File: config.mk
export PLATFORM = asap7
export DESIGN_NAME = cfg_reg_writer_flat
export DESIGN_NICKNAME = d
export VERILOG_FILES = /design/src/rtl/cfg_reg_writer_if.sv /design/src/rtl/cfg_reg_writer.sv /design/src/flat_wrapper.sv
export SDC_FILE = /design/constraint.sdc
export NUM_CORES = 1
export LEC_CHECK = 0
export BUFFER_PORTS_ARGS = -buffer_cell BUFx2_ASAP7_75t_R
export CORE_ASPECT_RATIO = 2
export CORE_UTILIZATION = 37
export CORNER = BC
export DETAILED_ROUTE_END_ITERATION = 16
export PLACE_DENSITY = 0.77
export SLEW_MARGIN = 20
export SYNTH_ARGS = -nofsm -noshare
export SYNTH_HDL_FRONTEND = slang
export SYNTH_SLANG_ARGS = --single-unit
File: constraint.sdc
# times in ps, capacitances in fF
create_clock -name clk -period 135 [get_ports clk]
set_input_delay 20.25 -clock clk [delete_from_list [all_inputs] [get_ports clk]]
set_output_delay 20.25 -clock clk [all_outputs]
set_load 5 [all_outputs]
File: src/rtl/cfg_reg_writer_if.sv
// Command/response channel between the control side (master) and cfg_reg_writer (slave).
interface cfg_reg_writer_if #(
   parameter int ADDR_W = 3,
   parameter int DATA_W = 16
) ();
   logic              cmd_valid;
   logic              cmd_ready;
   logic [ADDR_W-1:0] cmd_addr;
   logic [DATA_W-1:0] cmd_data;
   logic              rsp_valid;
   logic              rsp_err;
   logic [ADDR_W-1:0] rsp_addr;
   logic [DATA_W-1:0] rsp_rdata;

   modport master (
      output cmd_valid, cmd_addr, cmd_data,
      input  cmd_ready, rsp_valid, rsp_err, rsp_addr, rsp_rdata
   );

   modport slave (
      input  cmd_valid, cmd_addr, cmd_data,
      output cmd_ready, rsp_valid, rsp_err, rsp_addr, rsp_rdata
   );
endinterface

File: src/rtl/cfg_reg_writer.sv
// Register-file write initiator with optional readback verify (CFG_WRITER_VERIFY_EN).
// One response per accepted command; saturating mismatch counter when verify is built in.
module cfg_reg_writer #(
   parameter int ADDR_W = 3,
   parameter int DATA_W = 16,
   parameter int RD_LAT = 1,
   parameter int ERR_W  = 8
) (
   input  logic              clk,
   input  logic              reset,
   cfg_reg_writer_if.slave   cmd,
   output logic              reg_write,
   output logic [ADDR_W-1:0] reg_address,
   output logic [DATA_W-1:0] reg_data_in,
   input  logic [DATA_W-1:0] reg_data_out,
   output logic [ERR_W-1:0]  err_count,
   output logic              busy
);
   localparam logic [1:0] ST_IDLE  = 2'd0;
   localparam logic [1:0] ST_WRITE = 2'd1;
   localparam logic [1:0] ST_WAIT  = 2'd2;
   localparam logic [1:0] ST_RESP  = 2'd3;

   logic [1:0]        state_reg;
   logic [1:0]        state_next;
   logic [1:0]        after_write;
   logic [ADDR_W-1:0] addr_reg;
   logic [DATA_W-1:0] data_reg;
   logic              wait_done;
   logic              mismatch;

   // The held command doubles as the register-port drive, so the port keeps its last value.
   assign cmd.cmd_ready = (state_reg == ST_IDLE);
   assign busy          = (state_reg != ST_IDLE);
   assign reg_write     = (state_reg == ST_WRITE);
   assign reg_address   = addr_reg;
   assign reg_data_in   = data_reg;
   assign cmd.rsp_valid = (state_reg == ST_RESP);
   assign cmd.rsp_addr  = addr_reg;
   assign cmd.rsp_err   = (state_reg == ST_RESP) & mismatch;

`ifdef CFG_WRITER_VERIFY_EN
   localparam int               CNT_W    = (RD_LAT > 1) ? $clog2(RD_LAT) : 1;
   localparam logic [CNT_W-1:0] CNT_LAST = CNT_W'(RD_LAT - 1);

   logic [CNT_W-1:0]  lat_cnt_reg;
   logic [DATA_W-1:0] rdata_reg;
   logic [ERR_W-1:0]  err_count_reg;
   logic [DATA_W-1:0] diff_bits;

   genvar gi;
   generate
      for (gi = 0; gi < DATA_W; gi++) begin : g_diff
         assign diff_bits[gi] = rdata_reg[gi] ^ data_reg[gi];
      end
   endgenerate

   assign mismatch    = |diff_bits;
   assign wait_done   = (lat_cnt_reg == CNT_LAST);
   assign after_write = ST_WAIT;
   assign cmd.rsp_rdata = rdata_reg;
   assign err_count   = err_count_reg;

   always_ff @(posedge clk) begin
      if (reset) begin
         lat_cnt_reg   <= '0;
         rdata_reg     <= '0;
         err_count_reg <= '0;
      end else begin
         if (state_reg == ST_WRITE)
            lat_cnt_reg <= '0;
         else if (state_reg == ST_WAIT && !wait_done)
            lat_cnt_reg <= lat_cnt_reg + CNT_W'(1);
         if (state_reg == ST_WAIT && wait_done)
            rdata_reg <= reg_data_out;
         // Counter sticks at all-ones rather than wrapping.
         if (state_reg == ST_RESP && mismatch && err_count_reg != '1)
            err_count_reg <= err_count_reg + ERR_W'(1);
      end
   end
`else
   logic [DATA_W+31:0] unused_inputs;

   assign unused_inputs = {reg_data_out, 32'(RD_LAT)};
   assign mismatch      = 1'b0;
   assign wait_done     = 1'b1;
   assign after_write   = ST_RESP;
   assign cmd.rsp_rdata = data_reg;
   assign err_count     = '0;
`endif

   always_comb begin
      state_next = state_reg;
      case (state_reg)
         ST_IDLE:  if (cmd.cmd_valid) state_next = ST_WRITE;
         ST_WRITE: state_next = after_write;
         ST_WAIT:  if (wait_done) state_next = ST_RESP;
         ST_RESP:  state_next = ST_IDLE;
         default:  state_next = ST_IDLE;
      endcase
   end

   always_ff @(posedge clk) begin
      if (reset) begin
         state_reg <= ST_IDLE;
         addr_reg  <= '0;
         data_reg  <= '0;
      end else begin
         state_reg <= state_next;
         if (state_reg == ST_IDLE && cmd.cmd_valid) begin
            addr_reg <= cmd.cmd_addr;
            data_reg <= cmd.cmd_data;
         end
      end
   end
endmodule

File: src/flat_wrapper.sv
// flat-port wrapper written by rule: the top's interface ports become plain ports
module cfg_reg_writer_flat 
#(
   parameter int ADDR_W = 3,
   parameter int DATA_W = 16,
   parameter int RD_LAT = 1,
   parameter int ERR_W  = 8
)
  (clk, reset, reg_write, reg_address, reg_data_in, reg_data_out, err_count, busy, cmd_cmd_valid, cmd_cmd_addr, cmd_cmd_data, cmd_cmd_ready, cmd_rsp_valid, cmd_rsp_err, cmd_rsp_addr, cmd_rsp_rdata);
  cfg_reg_writer_if #(.ADDR_W(ADDR_W), .DATA_W(DATA_W)) cmd_i ();
  input  logic clk;
  input  logic reset;
  output logic reg_write;
  output logic [ADDR_W-1:0] reg_address;
  output logic [DATA_W-1:0] reg_data_in;
  input  logic [DATA_W-1:0] reg_data_out;
  output logic [ERR_W-1:0] err_count;
  output logic busy;
  input wire logic [$bits(cmd_i.cmd_valid)-1:0] cmd_cmd_valid;
  input wire logic [$bits(cmd_i.cmd_addr)-1:0] cmd_cmd_addr;
  input wire logic [$bits(cmd_i.cmd_data)-1:0] cmd_cmd_data;
  output wire logic [$bits(cmd_i.cmd_ready)-1:0] cmd_cmd_ready;
  output wire logic [$bits(cmd_i.rsp_valid)-1:0] cmd_rsp_valid;
  output wire logic [$bits(cmd_i.rsp_err)-1:0] cmd_rsp_err;
  output wire logic [$bits(cmd_i.rsp_addr)-1:0] cmd_rsp_addr;
  output wire logic [$bits(cmd_i.rsp_rdata)-1:0] cmd_rsp_rdata;
  assign cmd_i.cmd_valid = cmd_cmd_valid;
  assign cmd_i.cmd_addr = cmd_cmd_addr;
  assign cmd_i.cmd_data = cmd_cmd_data;
  assign cmd_cmd_ready = cmd_i.cmd_ready;
  assign cmd_rsp_valid = cmd_i.rsp_valid;
  assign cmd_rsp_err = cmd_i.rsp_err;
  assign cmd_rsp_addr = cmd_i.rsp_addr;
  assign cmd_rsp_rdata = cmd_i.rsp_rdata;
  cfg_reg_writer #(.ADDR_W(ADDR_W), .DATA_W(DATA_W), .RD_LAT(RD_LAT), .ERR_W(ERR_W)) u_core (.clk(clk), .reset(reset), .cmd(cmd_i), .reg_write(reg_write), .reg_address(reg_address), .reg_data_in(reg_data_in), .reg_data_out(reg_data_out), .err_count(err_count), .busy(busy));
endmodule
# Yosys cells after proc, flatten, opt, wreduce, memory -nomap -nowiden

Cells that the tools add are included.

Output and inout port bits: 51
Input port bits: 38
Register bits: 21

Equality and inequality tests: 4
Reductions and logical operators: 4
Mux-type cells: 2

Operator list:

| operator             | count |
|---|---|
| $pmux W2 S3          | 1 |
| $eq A2 B2 Y1 const B | 2 |
| $eq A2 B1 Y1 const B | 1 |
| $logic_not A2 Y1     | 1 |
| $mux W2              | 1 |
| $ne A2 B2 Y1 const B | 1 |
| $reduce_bool A2 Y1   | 1 |
| $reduce_or A2 Y1     | 1 |
| $logic_and A1 B1 Y1  | 1 |

# Logic depth before layout (Yosys ltp)

Gate-level depths: netlist of run 1.

Word-level depth: 3
Mapped depth: 5
Depth with buffers taken out: 3

# Worst setup path before layout of run 1

Ideal clock, no wire load.

Kind: flip-flop to flip-flop
Start point: reg u_core.state_reg[0]
End point: reg u_core.data_reg[3] (netlist: u_core.cmd.rsp_rdata[3])
Stages on the path, launching flop included: 5
Data arrival time: 135.5 ps
Clock period less this slack: 150.6 ps
Slack: -15.6 ps
Path buffers: 1
Setup time: 15.0 ps
Cell sequence: DFFHQNx1 > NAND3x2 > BUFx6f > AO21x1 > AND2x2

Word-level cells in the longest chain between the ends: 2

Ends and longest elaborated chain:

| element                | line                  | source |
|---|---|---|
| from (decl)            | cfg_reg_writer.sv:24  | `logic [1:0] state_reg;` |
| from (signal assigned) | cfg_reg_writer.sv:109 | `state_reg <= state_next;` |
| $logic_not A2 Y1       | cfg_reg_writer.sv:110 | `if (state_reg == ST_IDLE && cmd.cmd_valid) begin` |
| $logic_and A1 B1 Y1    | cfg_reg_writer.sv:110 |  |
| to (signal assigned)   | cfg_reg_writer.sv:112 | `data_reg <= cmd.cmd_data;` |
| to (decl)              | cfg_reg_writer.sv:28  | `logic [DATA_W-1:0] data_reg;` |

Every way passes these cells.
A chain may end at the register's enable or synchronous reset.

# Worst setup path after layout of run 1

Start point: reg u_core.state_reg[0]
End point: out reg_write

Word-level cells in the longest chain between the ends: 1

Ends and longest elaborated chain:

| element      | line                 | source |
|---|---|---|
| $eq A2 B1 Y1 | cfg_reg_writer.sv:35 | `assign reg_write = (state_reg == ST_WRITE);` |
| to (decl)    | flat_wrapper.sv:13   | `output logic reg_write;` |

Every way passes these cells.

==> reports/results.txt, run 1 <==
Status - complete, but fails checks
Failing checks - negative setup slack
Fin cells - 242
# fillers - 229
Die Y - 11.0 µm
ANT nets after route - 0
IO Pins - 89
Clk sink count - 21
CTS root buf - BUFx2
CORE AREA - 38.3 µm²
Crit start category - register
Most used standard cell by instance count after synthesis - BUFx2
Proportion of layout cells with a drive suffix above 1 - 61.2%
Clock Skew - 2.30 ps
Count of different cell masters after synthesis - 15
Critical Path AT - 133 ps
Router iterations before antenna repair - 4
Placed cells - 232
Die area - 71.0 µm²
Register area share after synthesis - 41.2%
Area grow syn2layout - 40.9%
Area share of the largest cell type after synthesis - 41.2%
Syn Std Cell Area - 14.9 µm²
Die Width - 6.48 µm
TritonCTS clock tree - done
Layout net count - 217
Final weighted congestion in routability-driven placement - 0.507
Grt ovf - 0
Tightest Pin Transition - 29.2 ps
Largest net degree at the start of global routing - 21
PwrDens - 32300 nW/µm²
Ys async rst share - 0%
Hold crit path type - input pin to register
Initial Utilization - 38.8%
RSZ-0062 raised after global routing - true
Residual DRC - 0
CP required - 115 ps
Syn avg cell area - 0.119 µm²
First-pass GRT wire length - 455 µm
Synth top area cells - DFFHQNx1, BUFx2, OA211x2
Worst-path clk slew - 25 ps
Maximum clock frequency - 6530 MHz
Kind of critical path - register to output pin
Final min period - 153 ps
Critical path capture point type - output pin
Crit share post-route - 113%
Num CTS Buffers - 3
Dpl hpwl - 240 µm
Slew Limit Headroom - 90.9%
Post-DR vias/cell - 4.57
LEAKAGE - 12.4 nW
Final hold slack - 3.02 ps
Endpoints failing setup - 13
Cts hold-fix bufs - 0
Worst skew pair latency - 34 ps
YS warnings - 1
Synthesis-stage register bit count - 21
Initial drt markers - 20
Total number of vias - 1106
Drt wl/cell - 1.24 µm
Vias in the first global route - 1037
Port Buf Inserts - 63
Max-slew violations - 0
Setup WS post-layout - -18.2 ps
Design area - 20.9 µm²
Synth Flop Type - DFFHQNx1
Cells after Synth - 125
Routed Wire Length - 301 µm
Final hold vios - 0
Clk buf depth - 2
Area of the multi-input gates - 5.19 µm²
Cell Area, Placed - 19.7 µm²
FP Rows - 32
Number of diodes - 0
Largest fanout on the critical path - 4
Post-synth top area cell - DFFHQNx1
Max_cap viols - 0
Synth top cells by count - BUFx2, INVx1, DFFHQNx1
H-tree depth - 1
VDD IR-drop max - 10100 µV
Max FFs per register - 16
FF+latch area - 6.14 µm²
Tot GR Track Use - 5.03%
## per-layer routing
layer,global-route usage (%),up-vias,wire (µm)
M1,-,455,-
M2,8.74,530,96
M3,9.29,82,140
M4,2.80,39,34
M5,4.11,0,29
M6,0,0,0
M7,0,-,0
## cell type report
type | count | area share (%)
clock buffers | 4 | 1.39
flip-flops and latches | 21 | 29.3
inverters | 22 | 4.81
tie cells | 9 | 1.88
well taps | 64 | 8.91
multi-input cells | 47 | 24.8
repair buffers | 75 | 28.9
## report_power, final
group	internal [mW]	switching [mW]	leakage, nW
clock network	0.0397	0.0698	0.174
logic	0.120	0.163	8.83
registers	0.267	0.0171	3.43
## path summary, 6_finish.rpt
check | from | to | slack, ps | depth (start not counted)
worst max-delay path | u_core.state_reg[0]$_SDFFE_PP0P_ | reg_write | -18 | 4
worst min-delay path | cmd_cmd_data[4] | u_core.cmd.rsp_rdata[4]$_SDFFE_PP0P_ | 3 | 2
worst max register to register | u_core.state_reg[0]$_SDFFE_PP0P_ | u_core.cmd.rsp_rdata[12]$_SDFFE_PP0P_ | -2 | 5
worst min register to register | u_core.cmd.rsp_rdata[0]$_SDFFE_PP0P_ | u_core.cmd.rsp_rdata[0]$_SDFFE_PP0P_ | 57 | 2
## cell families after synthesis
family                 after synthesis  synth area share (%)
AND/OR/NAND/NOR                     26                  16.9
flip-flops                          21                  41.2
AO/OA/AOI/OAI                       21                  16.1
buffers and inverters               56                  25.5
other                                1                 0.294
## worst max-delay path, cell delays in order, from the launching register on
cell and delay, ps:
DFFHQNx2 47, BUFx6f 18, INVx4 6, AND2x4 14, BUFx6f 13
## cells in the final DEF, fill, tap and decap left out
| cell | synthesis | routed |
|---|---|---|
| BUFx2 | 30 | 59 |
| NOR2x1 | 3 | 3 |
| BUFx6f | 2 | 5 |
| NAND2x2 | 0 | 4 |
| DFFHQNx1 | 21 | 20 |
| INVx4 | 0 | 1 |
| OA21x2 | 2 | 2 |
| DFFHQNx2 | 0 | 1 |
| BUFx3 | 1 | 15 |
| INVx1 | 22 | 21 |
| OA211x2 | 18 | 18 |
| AO21x1 | 1 | 1 |
| AND2x4 | 0 | 1 |
| AND4x2 | 1 | 1 |
| TIELOx1 | 1 | 9 |
| AND2x2 | 2 | 1 |
| NAND3x2 | 1 | 1 |
| NAND2x1 | 19 | 15 |
## through the flow
stage	utilization (%)	setup slack [ps]	power, mW	setup TNS [ps]
4_1_cts	53.8	-18.5	0.673	-69.2
3_3_place_gp	51.6	4.18	0.554	0
5_1_grt	54.7	-22.4	0.697	-179
3_5_place_dp	51.6	4.21	0.555	0
2_1_floorplan	-	-13.0	0.509	-182
6_report	54.7	-18.2	0.676	-75.2
## what timing repair did
action	CTS	global route
pin swaps	2	1
resized for setup	11	7
endpoints found under the setup margin	4	26
endpoints found under the hold margin	0	0
setup buffers	3	2
gates cloned	0	2
(Power assumes the default switching activity.)
==> inputs of run 2 (changes only) <==
--- a/config.mk
+++ b/config.mk
@@ -10,7 +10,7 @@
 export CORE_UTILIZATION = 37
 export CORNER = BC
 export DETAILED_ROUTE_END_ITERATION = 16
-export PLACE_DENSITY = 0.77
+export PLACE_DENSITY_LB_ADDON = 0.08
 export SLEW_MARGIN = 20
 export SYNTH_ARGS = -nofsm -noshare
 export SYNTH_HDL_FRONTEND = slang
==> reports/results.txt, run 2 (synthesis results as in run 1) <==
WL M4 - 37 µm
RSZ-0062 raised after global routing - true
CORE AREA - 38.3 µm²
H-tree depth - 1
Crit share post-route - 115%
PwrDens - 33600 nW/µm²
Routed Wire Length - 308 µm
Clk buf depth - 2
Max FFs per register - 16
Residual DRC - 0
Worst-path clk slew - 27 ps
Post-DR vias/cell - 4.48
ANT nets after route - 0
Area of the multi-input gates - 5.25 µm²
Switching part of the total - 34.8%
Die Y - 11.0 µm
Kind of critical path - register to output pin
Endpoints failing setup - 23
Die Width - 6.48 µm
Proportion of layout cells with a drive suffix above 1 - 63.4%
Failing checks - negative setup slack
Grt ovf - 0
Power Total - 741 µW
Uppermost routed layer - M5
Router iterations before antenna repair - 4
Port Buf Inserts - 63
Vias in the first global route - 1135
Slew Limit Headroom - 75.8%
Tightest Pin Transition - 77.4 ps
Drt wl/cell - 1.23 µm
Initial Utilization - 38.8%
Number of diodes - 0
FP Rows - 32
VDD IR-drop max - 8790 µV
Final min period - 155 ps
DRT M2 WL - 105 µm
CTS root buf - BUFx2
Fin cells - 250
Die area - 71.0 µm²
Layout net count - 225
Total number of vias - 1120
Crit start category - register
Pre-CTS setup slack - -0.804 ps
Status - complete, but fails checks
Setup WS post-layout - -20.3 ps
Psw - 258 µW
Pint - 483 µW
Most common cell after layout, fill and taps aside - BUFx2
Cts hold-fix bufs - 0
Clock Skew - 1.99 ps
First-pass GRT wire length - 475 µm
Clk sink count - 21
Area grow syn2layout - 48.4%
Commonest non-fill, non-tap cells in the layout - BUFx2, INVx1, BUFx3, DFFHQNx1, OA211x2
Final weighted congestion in routability-driven placement - 0.539
Maximum clock frequency - 6440 MHz
Max_cap viols - 0
Worst skew pair latency - 35 ps
Max-slew violations - 0
Critical Path AT - 135 ps
Final hold slack - 2.12 ps
CP required - 115 ps
Placed cells - 232
Final hold vios - 0
Initial drt markers - 25
Largest net degree at the start of global routing - 21
LEAKAGE - 13.9 nW
# fillers - 254
Logic pwr share - 41.1%
Hold crit path type - input pin to register
Num CTS Buffers - 3
Tot GR Track Use - 5.16%
Largest fanout on the critical path - 4
Reg power frac - 38.1%
Critical path capture point type - output pin
FF+latch area - 6.14 µm²
Dpl hpwl - 247 µm
Routed length on M3 - 141 µm
IO Pins - 89
Clock network power share - 20.8%
TritonCTS clock tree - done
==> run 2: changes by cell type in the layout (fill, tap and decap cells not counted) <==
cell     before  now
BUFx3        15   21
BUFx6f        5    8
BUFx2        59   57
BUFx12        0    1
NAND2x1      15   14
NAND2x2       4    5
==> run 2: final timing paths <==
| check | depth (start not counted) | from | end | slack (ps) |
|---|---|---|---|---|
| max | 4 | u_core.state_reg[0]$_SDFFE_PP0P_ | reg_write | -20 |
| min | 2 | cmd_cmd_data[15] | u_core.cmd.rsp_rdata[15]$_SDFFE_PP0P_ | 2 |
| min reg2reg | 2 | u_core.cmd.rsp_rdata[11]$_SDFFE_PP0P_ | u_core.cmd.rsp_rdata[11]$_SDFFE_PP0P_ | 57 |
| max reg2reg | 6 | u_core.state_reg[0]$_SDFFE_PP0P_ | u_core.cmd.rsp_addr[0]$_SDFFE_PP0P_ | -17 |
==> run 2: critical path: stages (launching register included) <==
cell and delay (ps):
DFFHQNx2 47, BUFx6f 18, INVx4 6, AND2x4 14, BUFx6f 13
==> run 2: power groups by stage <==
stage | Combinational (mW) | Clock (mW) | Sequential, mW
after global placement | 0.258 | 0 | 0.294
after global routing | 0.316 | 0.164 | 0.284
after detailed placement | 0.260 | 0 | 0.295
after CTS | 0.284 | 0.157 | 0.283
after floorplan | 0.215 | 0 | 0.294
final | 0.305 | 0.154 | 0.282
==> run 2: metrics by stage <==
step | instance area [µm²] | util, % | setup TNS (ps)
2_1_floorplan | 15.4 | - | -182
3_3_place_gp | 19.7 | 51.4 | 0
3_5_place_dp | 19.7 | 51.4 | -0.804
4_1_cts | 21.0 | 54.8 | -76.5
5_1_grt | 22.0 | 57.6 | -454
6_report | 22.0 | 57.6 | -327
==> run 2: timing repair <==
action	CTS	global route
pin swaps	1	4
resized for setup	12	14
gates cloned	0	2
setup buffers	6	7
endpoints found under the setup margin	8	37
==> run 2: cell type report <==
cell class	count	share of cell area [%]
well taps	64	8.47
tie cells	9	1.79
inverters	22	4.56
repair buffers	83	31.5
clock buffers	4	2.05
flip-flops and latches	21	27.8
multi-input cells	47	23.8
==> run 2: routing by layer <==
layer	up-vias	GRT usage, %
M2	528	9.00
M1	471	-
M5	0	3.20
M6	0	0
M3	84	10.0
M7	-	0
M4	37	3.21
